==> src/rtl/bridge_pkg.sv <==
// Shared types and constants for the PCIe Tx credit arbiter.
// Requester indices, credit widths and the payload-length to data-credit conversion.
package bridge_pkg;

  typedef enum logic [1:0] {
    StIdle,
    StBusy,
    StGap
  } arb_state_e;

  localparam int unsigned P      = 0;
  localparam int unsigned NP     = 1;
  localparam int unsigned CPL    = 2;
  localparam int unsigned NumReq = 3;

  localparam logic [2:0] FC_SEL_TX_AVAIL = 3'b100;

  localparam int unsigned HdrCreditW  = 8;
  localparam int unsigned DataCreditW = 12;
  localparam int unsigned DwPerCredit = 4;
  localparam int unsigned LenW        = 10;
  localparam int unsigned LenExtW     = LenW + 1;
  localparam int unsigned CostW       = 9;

  // Length field 0 encodes 1024 DW; cost is rounded up to whole credits.
  function automatic logic [CostW-1:0] data_cost(input logic has_data,
                                                 input logic [LenW-1:0] len);
    logic [LenExtW-1:0] dw;
    logic [LenExtW-1:0] credits;
    dw      = (len == '0) ? LenExtW'(1 << LenW) : {1'b0, len};
    credits = (dw + LenExtW'(DwPerCredit - 1)) / LenExtW'(DwPerCredit);
    return has_data ? credits[CostW-1:0] : '0;
  endfunction

endpackage

==> src/rtl/bridge_credit_cnt.sv <==
// One flow-control credit counter: reload from a credit report, charge a cost, clamp at zero.
// A clear input empties the counter while the link is down.
module bridge_credit_cnt #(
  parameter int unsigned Width = 8
) (
  input  logic             clk,
  input  logic             rst,
  input  logic             clr,
  input  logic             load,
  input  logic [Width-1:0] load_val,
  input  logic             charge,
  input  logic [Width-1:0] cost,
  output logic [Width-1:0] count
);

  logic [Width-1:0] count_q, count_d;
  logic [Width-1:0] base, sub;

  always_comb begin
    base = load ? load_val : count_q;
    sub  = charge ? cost : '0;
    if (clr) begin
      count_d = '0;
    end else if (base >= sub) begin
      count_d = base - sub;
    end else begin
      count_d = '0;
    end
  end

  always_ff @(posedge clk) begin
    if (rst) begin
      count_q <= '0;
    end else begin
      count_q <= count_d;
    end
  end

  assign count = count_q;

endmodule

==> src/rtl/bridge_tx_arbiter.sv <==
// Round-robin Tx arbiter for posted, non-posted and completion TLPs, gated by local
// copies of the link partner's available flow-control credits.
module bridge_tx_arbiter
  import bridge_pkg::*;
(
  input  logic                   Arb_CLK,
  input  logic                   Arb_RST,
  input  logic                   Arb_Link_Up,
  input  logic                   Arb_fc_valid,
  input  logic [HdrCreditW-1:0]  Arb_fc_ph,
  input  logic [HdrCreditW-1:0]  Arb_fc_nph,
  input  logic [HdrCreditW-1:0]  Arb_fc_cplh,
  input  logic [DataCreditW-1:0] Arb_fc_pd,
  input  logic [DataCreditW-1:0] Arb_fc_npd,
  input  logic [DataCreditW-1:0] Arb_fc_cpld,
  input  logic [2:0]             Arb_req,
  input  logic [2:0]             Arb_has_data,
  input  logic [LenW-1:0]        Arb_len_p,
  input  logic [LenW-1:0]        Arb_len_np,
  input  logic [LenW-1:0]        Arb_len_cpl,
  input  logic                   Arb_done,
  output logic [2:0]             Arb_grant,
  output logic                   Arb_busy,
  output logic [2:0]             Arb_fc_sel
);

  arb_state_e state_q, state_d;
  logic [2:0] grant_q, grant_d;
  logic [1:0] ptr_q, ptr_d;

  logic [2:0][HdrCreditW-1:0]  hdr_cnt, hdr_rep;
  logic [2:0][DataCreditW-1:0] dat_cnt, dat_rep;
  logic [2:0][CostW-1:0]       dcost;
  logic [2:0][LenW-1:0]        len;
  logic [2:0]                  eligible;
  logic [2:0]                  charge;
  logic                        any_elig;
  logic [1:0]                  win;
  logic                        link_down;

  assign link_down = ~Arb_Link_Up;

  assign len[P]       = Arb_len_p;
  assign len[NP]      = Arb_len_np;
  assign len[CPL]     = Arb_len_cpl;
  assign hdr_rep[P]   = Arb_fc_ph;
  assign hdr_rep[NP]  = Arb_fc_nph;
  assign hdr_rep[CPL] = Arb_fc_cplh;
  assign dat_rep[P]   = Arb_fc_pd;
  assign dat_rep[NP]  = Arb_fc_npd;
  assign dat_rep[CPL] = Arb_fc_cpld;

  function automatic logic [1:0] rr_next(input logic [1:0] idx);
    return (idx == 2'(CPL)) ? 2'(P) : idx + 2'd1;
  endfunction

  for (genvar i = 0; i < NumReq; i++) begin : g_req
    assign dcost[i]    = data_cost(Arb_has_data[i], len[i]);
    assign eligible[i] = Arb_Link_Up && Arb_req[i] && (hdr_cnt[i] != '0) &&
                         (dat_cnt[i] >= DataCreditW'(dcost[i]));

    bridge_credit_cnt #(
      .Width(HdrCreditW)
    ) u_hdr (
      .clk      (Arb_CLK),
      .rst      (Arb_RST),
      .clr      (link_down),
      .load     (Arb_fc_valid),
      .load_val (hdr_rep[i]),
      .charge   (charge[i]),
      .cost     (HdrCreditW'(1)),
      .count    (hdr_cnt[i])
    );

    bridge_credit_cnt #(
      .Width(DataCreditW)
    ) u_dat (
      .clk      (Arb_CLK),
      .rst      (Arb_RST),
      .clr      (link_down),
      .load     (Arb_fc_valid),
      .load_val (dat_rep[i]),
      .charge   (charge[i]),
      .cost     (DataCreditW'(dcost[i])),
      .count    (dat_cnt[i])
    );
  end

  // Search starts one past the last winner and wraps P -> NP -> CPL -> P.
  always_comb begin
    logic [1:0] cand;
    any_elig = 1'b0;
    win      = ptr_q;
    cand     = rr_next(ptr_q);
    for (int k = 0; k < int'(NumReq); k++) begin
      if (!any_elig && eligible[cand]) begin
        any_elig = 1'b1;
        win      = cand;
      end
      cand = rr_next(cand);
    end
  end

  always_ff @(posedge Arb_CLK) begin
    if (Arb_RST) begin
      state_q <= StIdle;
      grant_q <= '0;
      ptr_q   <= 2'(CPL);
    end else begin
      state_q <= state_d;
      grant_q <= grant_d;
      ptr_q   <= ptr_d;
    end
  end

  always_comb begin
    state_d = state_q;
    grant_d = grant_q;
    ptr_d   = ptr_q;
    charge  = '0;
    if (!Arb_Link_Up) begin
      state_d = StIdle;
      grant_d = '0;
    end else begin
      unique case (state_q)
        StIdle: begin
          if (any_elig) begin
            state_d = StBusy;
            grant_d = 3'b001 << win;
            ptr_d   = win;
            charge  = 3'b001 << win;
          end
        end
        StBusy: begin
          if (Arb_done) begin
            state_d = StGap;
            grant_d = '0;
          end
        end
        StGap: begin
          state_d = StIdle;
        end
        default: begin
          state_d = StIdle;
          grant_d = '0;
        end
      endcase
    end
  end

  always_comb begin
    Arb_grant  = grant_q;
    Arb_busy   = |grant_q;
    Arb_fc_sel = FC_SEL_TX_AVAIL;
  end

endmodule

==> config.mk <==
export PLATFORM = ihp-sg13g2
export DESIGN_NAME = bridge_tx_arbiter
export DESIGN_NICKNAME = d
export VERILOG_FILES = /design/src/rtl/bridge_pkg.sv /design/src/rtl/bridge_credit_cnt.sv /design/src/rtl/bridge_tx_arbiter.sv
export SDC_FILE = /design/constraint.sdc
export NUM_CORES = 1
export LEC_CHECK = 0
export BUFFER_PORTS_ARGS = -buffer_cell sg13g2_buf_4
export CAP_MARGIN = 40
export CELL_PAD_IN_SITES_DETAIL_PLACEMENT = 0
export CELL_PAD_IN_SITES_GLOBAL_PLACEMENT = 2
export CORE_ASPECT_RATIO = 1.4
export CORE_MARGIN = 24
export CORE_UTILIZATION = 40
export DETAILED_ROUTE_END_ITERATION = 10
export GPL_TIMING_DRIVEN = 0
export PLACE_DENSITY = 0.89
export SLEW_MARGIN = 20
export SYNTH_ARGS = -nofsm -noshare
export SYNTH_HDL_FRONTEND = slang
export SYNTH_HIERARCHICAL = 1
export SYNTH_SLANG_ARGS = --single-unit
==> constraint.sdc <==
create_clock -name Arb_CLK -period 7.42 [get_ports Arb_CLK]
set_clock_uncertainty 0.05 [all_clocks]
set_input_delay 0.371 -clock Arb_CLK [delete_from_list [all_inputs] [get_ports Arb_CLK]]
set_output_delay 0.371 -clock Arb_CLK [all_outputs]
set_load 0.05 [all_outputs]
## Word level (Yosys, flattened, before mapping)

Cells that the tools add are included.

- Bits in registers: 67
- Bits of input ports: 101
- Output and inout bits: 7
- Logic and storage cells: 122

- Add/subtract/negate cells: 12
- Magnitude comparators: 12
- Eq/ne operators: 7
- Shift operators: 1
- Muxes and demuxes: 42
- Bitwise logic cells: 8
- Reductions and logical operators: 31

Operator list:

| kind | count |
|---|---|
| 2-to-1 mux 9 bit | 6 |
| greater-or-equal comparator 12 bit | 3 |
| greater-or-equal comparator 12 x 9 -> 1 bit | 3 |
| 2-to-1 mux 12 bit | 3 |
| subtractor 12 bit | 3 |
| adder 11 x 2 -> 11 bit, second input constant | 3 |
| 2-to-1 mux 11 bit | 3 |
| zero test 10 bit | 3 |
| greater-or-equal comparator 8 bit | 3 |
| 2-to-1 mux 8 bit | 3 |
| nonzero test 8 bit | 3 |
| subtractor 8 bit | 3 |
| OR reduction 3 bit | 7 |
| 2-to-1 mux 2 bit | 8 |
| 2-to-1 mux 3 bit | 5 |
| logical AND 1 bit | 11 |
| less-than comparator 2 x 3 -> 1 bit, second input constant | 3 |
| 2-to-1 mux 1 bit | 9 |
| case mux 3 bit (3 select lines) | 1 |
| == test 2 bit, second input constant | 4 |
| NOT 1 bit | 8 |
| adder 2 x 1 -> 2 bit, second input constant | 3 |
| binary-select mux 1 bit (select 2 bit) | 3 |
| AND reduction 3 bit | 2 |
| 8 further kinds | 10 |

## Longest topological paths before layout

Gate-level depths: netlist of the first run.

- Word-level depth: 23
- Gate-level depth with buffers: 25
- Depth with buffers taken out: 20

## By module

The synthesis of the first run kept the hierarchy.

By module, submodules not included:

| module | times used | cells each | area an instance (um^2) | sequential area each (um^2) |
|---|---|---|---|---|
| bridge_credit_cnt (g_req[0].u_dat ...) | 3 | 179 | 2275.1 | 587.9 |
| bridge_credit_cnt (g_req[0].u_hdr ...) | 3 | 130 | 1611.1 | 391.9 |
| bridge_tx_arbiter | 1 | 352 | 3621.3 | 342.9 |

## Worst setup path before layout of the first run

Ideal clock, no wire load.

- Path kind: in2reg
- Start: in Arb_len_np[1]
- End: reg g_req[2].u_dat.count_q[8]
- Library setup time: 0.119 ns
- Arrival: 3.302 ns
- Data required time: 7.251 ns
- Setup slack: 3.949 ns
- Stages: 24
- Buffers on the path: 4
- Cells stage by stage: o21ai_1 > nor3_2 > xnor2_1 > nor2_1 > a221oi_1 > a21o_1 > nand4_1 > buf_4 > nand2_1 > a21oi_1 > nor2b_1 > buf_4 > nand2_1 > nor2_1 > a21oi_1 > o21ai_1 > a221oi_1 > buf_2 > a221oi_1 > nand3_1 > nand4_1 > and3_2 > buf_8 > nor2_1

RTL lines:

| item | line | text |
|---|---|---|
| start: declaration | bridge_tx_arbiter.sv:19 | `input logic [LenW-1:0] Arb_len_np,` |
| end signal: assignment | bridge_credit_cnt.sv:35 | `count_q <= count_d;` |
| end: declaration | bridge_credit_cnt.sv:16 | `logic [Width-1:0] count_q, count_d;` |

==> run summary, run 1 <==
XOR/XNOR share of the synthesized area: 9.88%
Clock buffer depth: 2
Top layer in use: Metal4
Num ports: 108
Initial antenna violation count: 0
Crit path max-delay family: simple AND/OR/NAND/NOR gates
Final worst-path cycle share: 59.2%
Cell Count, Final, Fillers Out: 1638
TritonCTS clock tree: built
Synth warn: 9
Tapcells: 0
Area Growth Syn to Fin: 25.9%
Routed vias: 9309
R2R Setup Slk: 3380 ps
# diodes: 0
Slew headroom: 81.3%
Mux cell area share after synthesis: 6.25%
Share of post-route cells with drive strength above 1: 10.1%
Post-Syn Area: 15300 sq um
Num CTS Buffers: 17
Starting density of the core: 40.8%
Outcome: finished, violations left
GR Overflow Total: 0
Syn Area/Cell: 11.9 sq um
Setup TNS: 0 ps
Port-buffer cells: 104
CP Capture Type: register
Worst flop-to-flop path startpoint: g_req[0].u_dat/count[5]
Detailed placement HPWL: 30800 um
Hold Crit Depth: 3
Worst EP required: 7550 ps
Pwr/cell area: 69.8 nW/um^2
Clock latency at the later pin of the worst-skew pair: 300 ps
Crit Path Max Fanout: 8
Hold Fails Final Rpt: 0
Drt wl/cell: 22.9 um
Die ar.: 59500 sq um
Worst Path Arrival: 4520 ps
Final min period: 4400 ps
Metal3 routed WL: 16000 um
Crit Path Class: in -> reg
Post-synthesis cell count: 1279
Post-synthesis compound-gate area fraction: 21.6%
Max IR drop VDD: 1.86 mV
Core area: 37400 sq um
Root Driver: buf_8
Min-delay src: Arb_done
Sink Count: 67
Synth cell types: 37
CTS H-tree lvls: 4
Largest family of logic cells by synthesized area: simple AND/OR/NAND/NOR gates
Dpl cells: 1608
Pins over their fanout limit: 1
Metal2 wire length: 20400 um
Commonest non-fill, non-tap cells in the layout: nor2_1, tielo, o21ai_1
Hold buffers post-CTS: 0
1st-pass router iterations: 4
Flops & latches, synth: 67
Actual slew at the worst max-slew pin: 468 ps
Die Ht: 279 um
Post-cts gate resize count: 0
Buffers and inverters on the worst path: 8
Reg2Reg Depth: 25
Maxcap violations: 0
Most frequent CP cell: buf_1
Metal4 wire len: 1060 um
All-Layer GR Usage: 8.44%
Sequential share of the synthesized area: 21.5%
Largest net degree at the start of global routing: 17
CTS clock-pin slew for the worst setup and hold paths: 30 ps
DRT antenna net count: 0
Commonest non-fill, non-tap cell in the layout: nor2_1
Global-route wire length before repair: 58300 um
Pleak: 1210 nW
Row count: 60
Crit path max-delay cell type: a221oi_1
Pins over their slew limit: 0
Crit start category: primary input
Nets: 1728
Routed wire length: 37500 um
Hold Path Class: in -> reg
Post-CTS setup buffers: 0
Routability cong.: 0.521
Die W: 213 um
DR vias/cell: 5.68
Post-route DRC: 0
RSZ-0062 raised after global routing: no
Failing checks: fanout limit
Largest stage delay, worst path: 320 ps
FF-to-FF End: g_req[2].u_dat/count[4]
Initial DRC count: 407
Simple-gate portion of the synthesized area: 33.5%
# setup viols final: 0
Hold worst-path end: state_q[1]
F_max: 0.228 GHz
Vias in the first global route: 9162
[tightest hold or removal path, cell delays in order]
cell and delay (ps):
buf_4 60, nand2_1 40, nor2_1 30
[routing by layer]
layer	vias to the layer above	track usage [%]
Metal5	-	0
Metal4	0	0.0598
Metal3	162	13.1
Metal2	4106	21.5
Metal1	5041	-
[metrics by stage]
stage	setup WS, ps	utilization [%]	power (W)	hold slack [ps]	area (sq um)
floorplan	3950	-	0.000763	259	16600
global placement	3060	48.4	0.000859	293	18100
detailed placement	2610	49.2	0.000869	293	18400
CTS	2920	51.4	0.00135	164	19200
global route	2540	51.4	0.00141	155	19200
finish	3030	51.4	0.00134	183	19200
[area by class of cell]
class / count / area, sq um
tie: 190 / 1380
multi-input combinational: 1061 / 10900
timing repair buffer: 147 / 1820
clock buffer: 17 / 749
inverter: 100 / 544
buffer: 43 / 503
clock inverter: 13 / 70.8
fill: 2357 / 18200
sequential: 67 / 3280
[cells in the mapped netlist]
cell type,count,area [sq um]
nor2_2,3,32.7
a22oi_1,30,325
o21ai_1,116,1050
a21oi_1,91,826
xnor2_1,83,1200
buf_4,4,58.1
nor3_1,58,526
a21o_2,3,43.5
nor2b_1,46,417
inv_1,100,544
nor4_1,29,316
buf_1,22,160
or2_1,19,172
or4_1,3,43.5
mux2_1,46,835
nand2b_1,27,245
dfrbpq_1,67,3280
a221oi_1,44,639
a21o_1,33,419
nor3_2,4,65.3
xor2_1,21,305
and3_2,3,38.1
tielo,1,7.26
nand3b_1,4,50.8
nand3_1,45,408
buf_2,8,72.6
nor2_1,183,1330
or3_1,5,63.5
and2_1,36,327
buf_8,9,212
nand2_1,89,646
nand4_1,20,218
nor4_2,5,109
and4_1,2,29.0
and3_1,7,88.9
tiehi,7,50.8
mux2_2,6,120
[report_power, final]
group / switching [W] / internal (W)
Clock: 0.000147 / 0.000328
Combinational: 0.000190 / 0.000147
Sequential: 0.0000123 / 0.000519
Total: 0.000350 / 0.000993
[state kept, by name (all words and copies together) (netlist names)]
register and flops:
g_req.u_dat/count 36, g_req.u_hdr/count 24, Arb_grant 3, ptr_q 2
state_q 2
[how the worst max path moves through the flow]
stage,start,endpoint,cells past startpoint
CTS,Arb_len_np[1],g_req[2].u_dat/count[4],26
finish,Arb_len_p[1],g_req[2].u_dat/count[4],28
global route,Arb_len_np[1],g_req[2].u_dat/count[10],26
floorplan,Arb_len_np[1],g_req[2].u_dat/count[8],24
detailed placement,Arb_len_np[1],g_req[2].u_dat/count[5],26
global placement,Arb_len_np[1],g_req[2].u_dat/count[9],24
[logic make-up after synthesis]
family / Yosys count
other: 8
buffers and inverters: 143
DFF: 67
muxes: 52
xor gates and xnor gates: 104
AOI/OAI and AO/OA: 317
and+or+nand+nor: 588
(Power assumes the default switching activity.)
==> run 2, diff against run 1 <==
--- a/config.mk
+++ b/config.mk
@@ -5,16 +5,17 @@
 export SDC_FILE = /design/constraint.sdc
 export NUM_CORES = 1
 export LEC_CHECK = 0
+export ABC_AREA = 1
 export BUFFER_PORTS_ARGS = -buffer_cell sg13g2_buf_4
 export CAP_MARGIN = 40
 export CELL_PAD_IN_SITES_DETAIL_PLACEMENT = 0
 export CELL_PAD_IN_SITES_GLOBAL_PLACEMENT = 2
 export CORE_ASPECT_RATIO = 1.4
 export CORE_MARGIN = 24
-export CORE_UTILIZATION = 40
+export CORE_UTILIZATION = 33
 export DETAILED_ROUTE_END_ITERATION = 10
 export GPL_TIMING_DRIVEN = 0
-export PLACE_DENSITY = 0.89
+export PLACE_DENSITY = 0.79
 export SLEW_MARGIN = 20
 export SYNTH_ARGS = -nofsm -noshare
 export SYNTH_HDL_FRONTEND = slang
==> constraint.sdc (replaced) <==
create_clock -name Arb_CLK -period 3.8 [get_ports Arb_CLK]
set_clock_uncertainty 0.05 [all_clocks]
set_input_delay 0.19 -clock Arb_CLK [delete_from_list [all_inputs] [get_ports Arb_CLK]]
set_output_delay 0.19 -clock Arb_CLK [all_outputs]
set_load 0.05 [all_outputs]
==> run 2 against run 1 <==
The run still ends with fanout limit unresolved. Register-to-register slack got worse by 2900 ps. Non-clock buffer count decreased by 20. Critical path depth increased by 21. Total power increased by 110%. Sequential share of layout area increased by 3.5 points. Synthesized area decreased by 19%. Worst hold slack got worse by 110 ps. Clock power increased by 93%. Highest routed layer unchanged.
==> run summary, run 2 <==
Post-synthesis cell count: 1014 (was 1279)
TritonCTS clock tree: built (unchanged)
Max IR drop VDD: 7.90 mV (was 1.86 mV)
1st-pass router iterations: 4 (unchanged)
Cell-internal power: 0.00206 W (was 0.000993 W)
Post-Syn Area: 12400 sq um (was 15300 sq um)
Most common cell in the netlist: nand2_1 (was nor2_1)
Pleak: 1360 nW (was 1210 nW)
Synth cell types: 35 (was 37)
Sequential share of the synthesized area: 26.5% (was 21.5%)
Largest net degree at the start of global routing: 17 (unchanged)
GR peak layer: Metal2 (unchanged)
Metal4 wire len: 105 um (was 1060 um)
Commonest non-fill, non-tap cells in the layout: nand2_1, inv_1, buf_4 (was nor2_1, tielo, o21ai_1)
Post-synth top cells: nand2_1, inv_1, nand2_2 (was nor2_1, o21ai_1, inv_1)
Routability cong.: 0.515 (was 0.521)
Total area of sequential cells: 3280 sq um (unchanged)
Initial DRC count: 204 (was 407)
Pwr/cell area: 174 nW/um^2 (was 69.8 nW/um^2)
DRT antenna net count: 0 (unchanged)
Final min period: 3510 ps
Area Growth Syn to Fin: 28.9% (was 25.9%)
Clock power share: 33.0% (was 35.4%)
Pins over their slew limit: 0 (unchanged)
Sequential Power Share: 38.1% (was 39.5%)
DR vias/cell: 4.87 (was 5.68)
Most frequent CP cell: nand2_2 (was buf_1)
Crit start category: primary input (unchanged)
Fin Hold WS: 75.4 ps (was 183 ps)
Share of post-route cells with drive strength above 1: 27.0% (was 10.1%)
Buffers and inverters on the worst path: 10 (was 8)
Routed vias: 6304 (was 9309)
Hold Path Class: in -> reg (unchanged)
Final setup margin: 292 ps (was 3030 ps)
Metal2 wire length: 14900 um (was 20400 um)
Sink Count: 67 (unchanged)
Starting density of the core: 33.9% (was 40.8%)
Number of flip-flops in the largest register: 36 (unchanged)
Outcome: finished, violations left (unchanged)
Net Sw Power: 0.000720 W (was 0.000350 W)
Synth warn: 9 (unchanged)
Die ar.: 58700 sq um (was 59500 sq um)
Slew headroom: 73.8% (was 81.3%)
Multi-input gate area: 8060 sq um (was 10900 sq um)
Crit Path Class: in -> reg (unchanged)
Row count: 59 (was 60)
Largest stage delay, worst path: 130 ps (was 320 ps)
Routed wire length: 26000 um (was 37500 um)
Port-buffer cells: 104 (unchanged)
# setup viols final: 0 (unchanged)
Synth Flop Type: dfrbpq_1 (unchanged)
Top cell type by total area after synthesis: dfrbpq_1 (unchanged)
Die W: 212 um (was 213 um)
Die Ht: 277 um (was 279 um)
Metal3 routed WL: 11000 um (was 16000 um)
Crit Path Max Fanout: 8 (unchanged)
Actual slew at the worst max-slew pin: 656 ps (was 468 ps)
All-Layer GR Usage: 6.02% (was 8.44%)
Metal4 GRT Util: 0% (was 0.0598%)
CTS H-tree lvls: 4 (unchanged)
Core area: 36500 sq um (was 37400 sq um)
# diodes: 0 (unchanged)
Net Sw Frac: 25.9% (was 26.0%)
Num CTS Buffers: 17 (unchanged)
Final Core Density: 43.7% (was 51.4%)
Detailed placement HPWL: 21800 um (was 30800 um)
Hold buffers post-CTS: 0 (unchanged)
Global-route wire length before repair: 40700 um (was 58300 um)
CP Capture Type: register (unchanged)
Drt wl/cell: 20.1 um (was 22.9 um)
CTS clock-pin slew for the worst setup and hold paths: 30 ps (about the same)
Pre-CTS setup slack: -762 ps (was 2610 ps)
Crit path max-delay family: simple AND/OR/NAND/NOR gates (unchanged)
Largest cells by area after synthesis: dfrbpq_1, nand2_1, nand2_2 (was dfrbpq_1, nor2_1, xnor2_1)
Pins over their fanout limit: 1 (unchanged)
Crit path max-delay cell type: nor3_2 (was a221oi_1)
Final worst-path cycle share: 92.3%
Maxcap violations: 0 (unchanged)
RSZ-0062 raised after global routing: yes (was no)
Initial antenna violation count: 0 (unchanged)
Root Driver: buf_8 (unchanged)
Global routing Metal2 resource utilization: 15.2% (was 21.5%)
Num ports: 108 (unchanged)
F_max: 0.285 GHz
Nets: 1384 (was 1728)
Flops & latches, synth: 67 (unchanged)
Failing checks: fanout limit (unchanged)
Top-area cell type share of the netlist area: 26.5% (was 21.5%)
Vias in the first global route: 6672 (was 9162)
Clock buffer depth: 2 (unchanged)
Syn Area/Cell: 12.2 sq um (was 11.9 sq um)
GR Overflow Total: 0 (unchanged)
Grt Metal3 use: 9.49% (was 13.1%)
Fillers: 2414 (was 2357)
Worst Path Arrival: 3640 ps (was 4520 ps)
Tapcells: 0 (unchanged)
Combinational power share: 28.9% (was 25.1%)
Commonest non-fill, non-tap cell in the layout: nand2_1 (was nor2_1)
Hold Fails Final Rpt: 0 (unchanged)
Post-route DRC: 0 (unchanged)
Clock latency at the later pin of the worst-skew pair: 300 ps (about the same)
Worst EP required: 3930 ps (was 7550 ps)
## run 2: power groups by stage
stage | combinational, W | sequential (W) | clock (W)
floorplan | 0.000580 | 0.00106 | 0
global placement | 0.000761 | 0.00107 | 0
detailed placement | 0.000773 | 0.00107 | 0
CTS | 0.000782 | 0.00106 | 0.000943
global route | 0.000895 | 0.00107 | 0.000977
finish | 0.000804 | 0.00106 | 0.000917
## run 2: final timing paths
kind	startpoint	slack, ps	endpoint	cells past startpoint
min	Arb_RST	80	g_req[2].u_hdr/count[7]	4
max reg2reg	g_req[2].u_dat/count[0]	500	g_req[0].u_dat/count[9]	46
max	Arb_len_cpl[2]	290	g_req[0].u_dat/count[9]	49
min reg2reg	state_q[1]	250	state_q[1]	1
## run 2: final cells by class
type	instances	share of cell area, %
tie cells	103	4.69
clock buffers	17	4.70
flip-flops and latches	67	20.6
clock inverters	13	0.443
multi-input cells	815	50.5
plain buffers	15	2.56
repair buffers	155	12.5
inverters	109	4.05
## run 2: worst min-delay path: cells and delay by family
family                 cells  cell delay, ps
buffers and inverters      2             100
and+or+nand+nor            2             100
## run 2: cell families after synthesis
group	after synthesis	share of synthesized area, %
compound gates	76	5.73
mux	27	4.35
simple gates	622	43.9
buf+inv	124	8.44
other cells	8	0.469
xor+xnor	90	10.6
flops	67	26.5
## run 2: layer usage
layer	up-vias	share of wire (%)
Metal1	3673	-
Metal5	-	0
Metal3	24	42
Metal2	2607	57
Metal4	0	0.40
## run 2: metrics by stage
stage	power, W	instances	instance area [sq um]	TNS, ps
final	0.00278	1294	16000	0
after floorplan	0.00164	1109	13100	0
after CTS	0.00279	1273	15700	0
after detailed placement	0.00184	1236	14700	-23780
after global placement	0.00183	1213	14600	-17770
after global routing	0.00294	1294	16000	-437
## run 2: what timing repair did
action	4_1_cts	5_1_grt
setup buffers	8	21
resized for setup	13	27
setup endpoints to repair	32	43
pin swaps	6	21
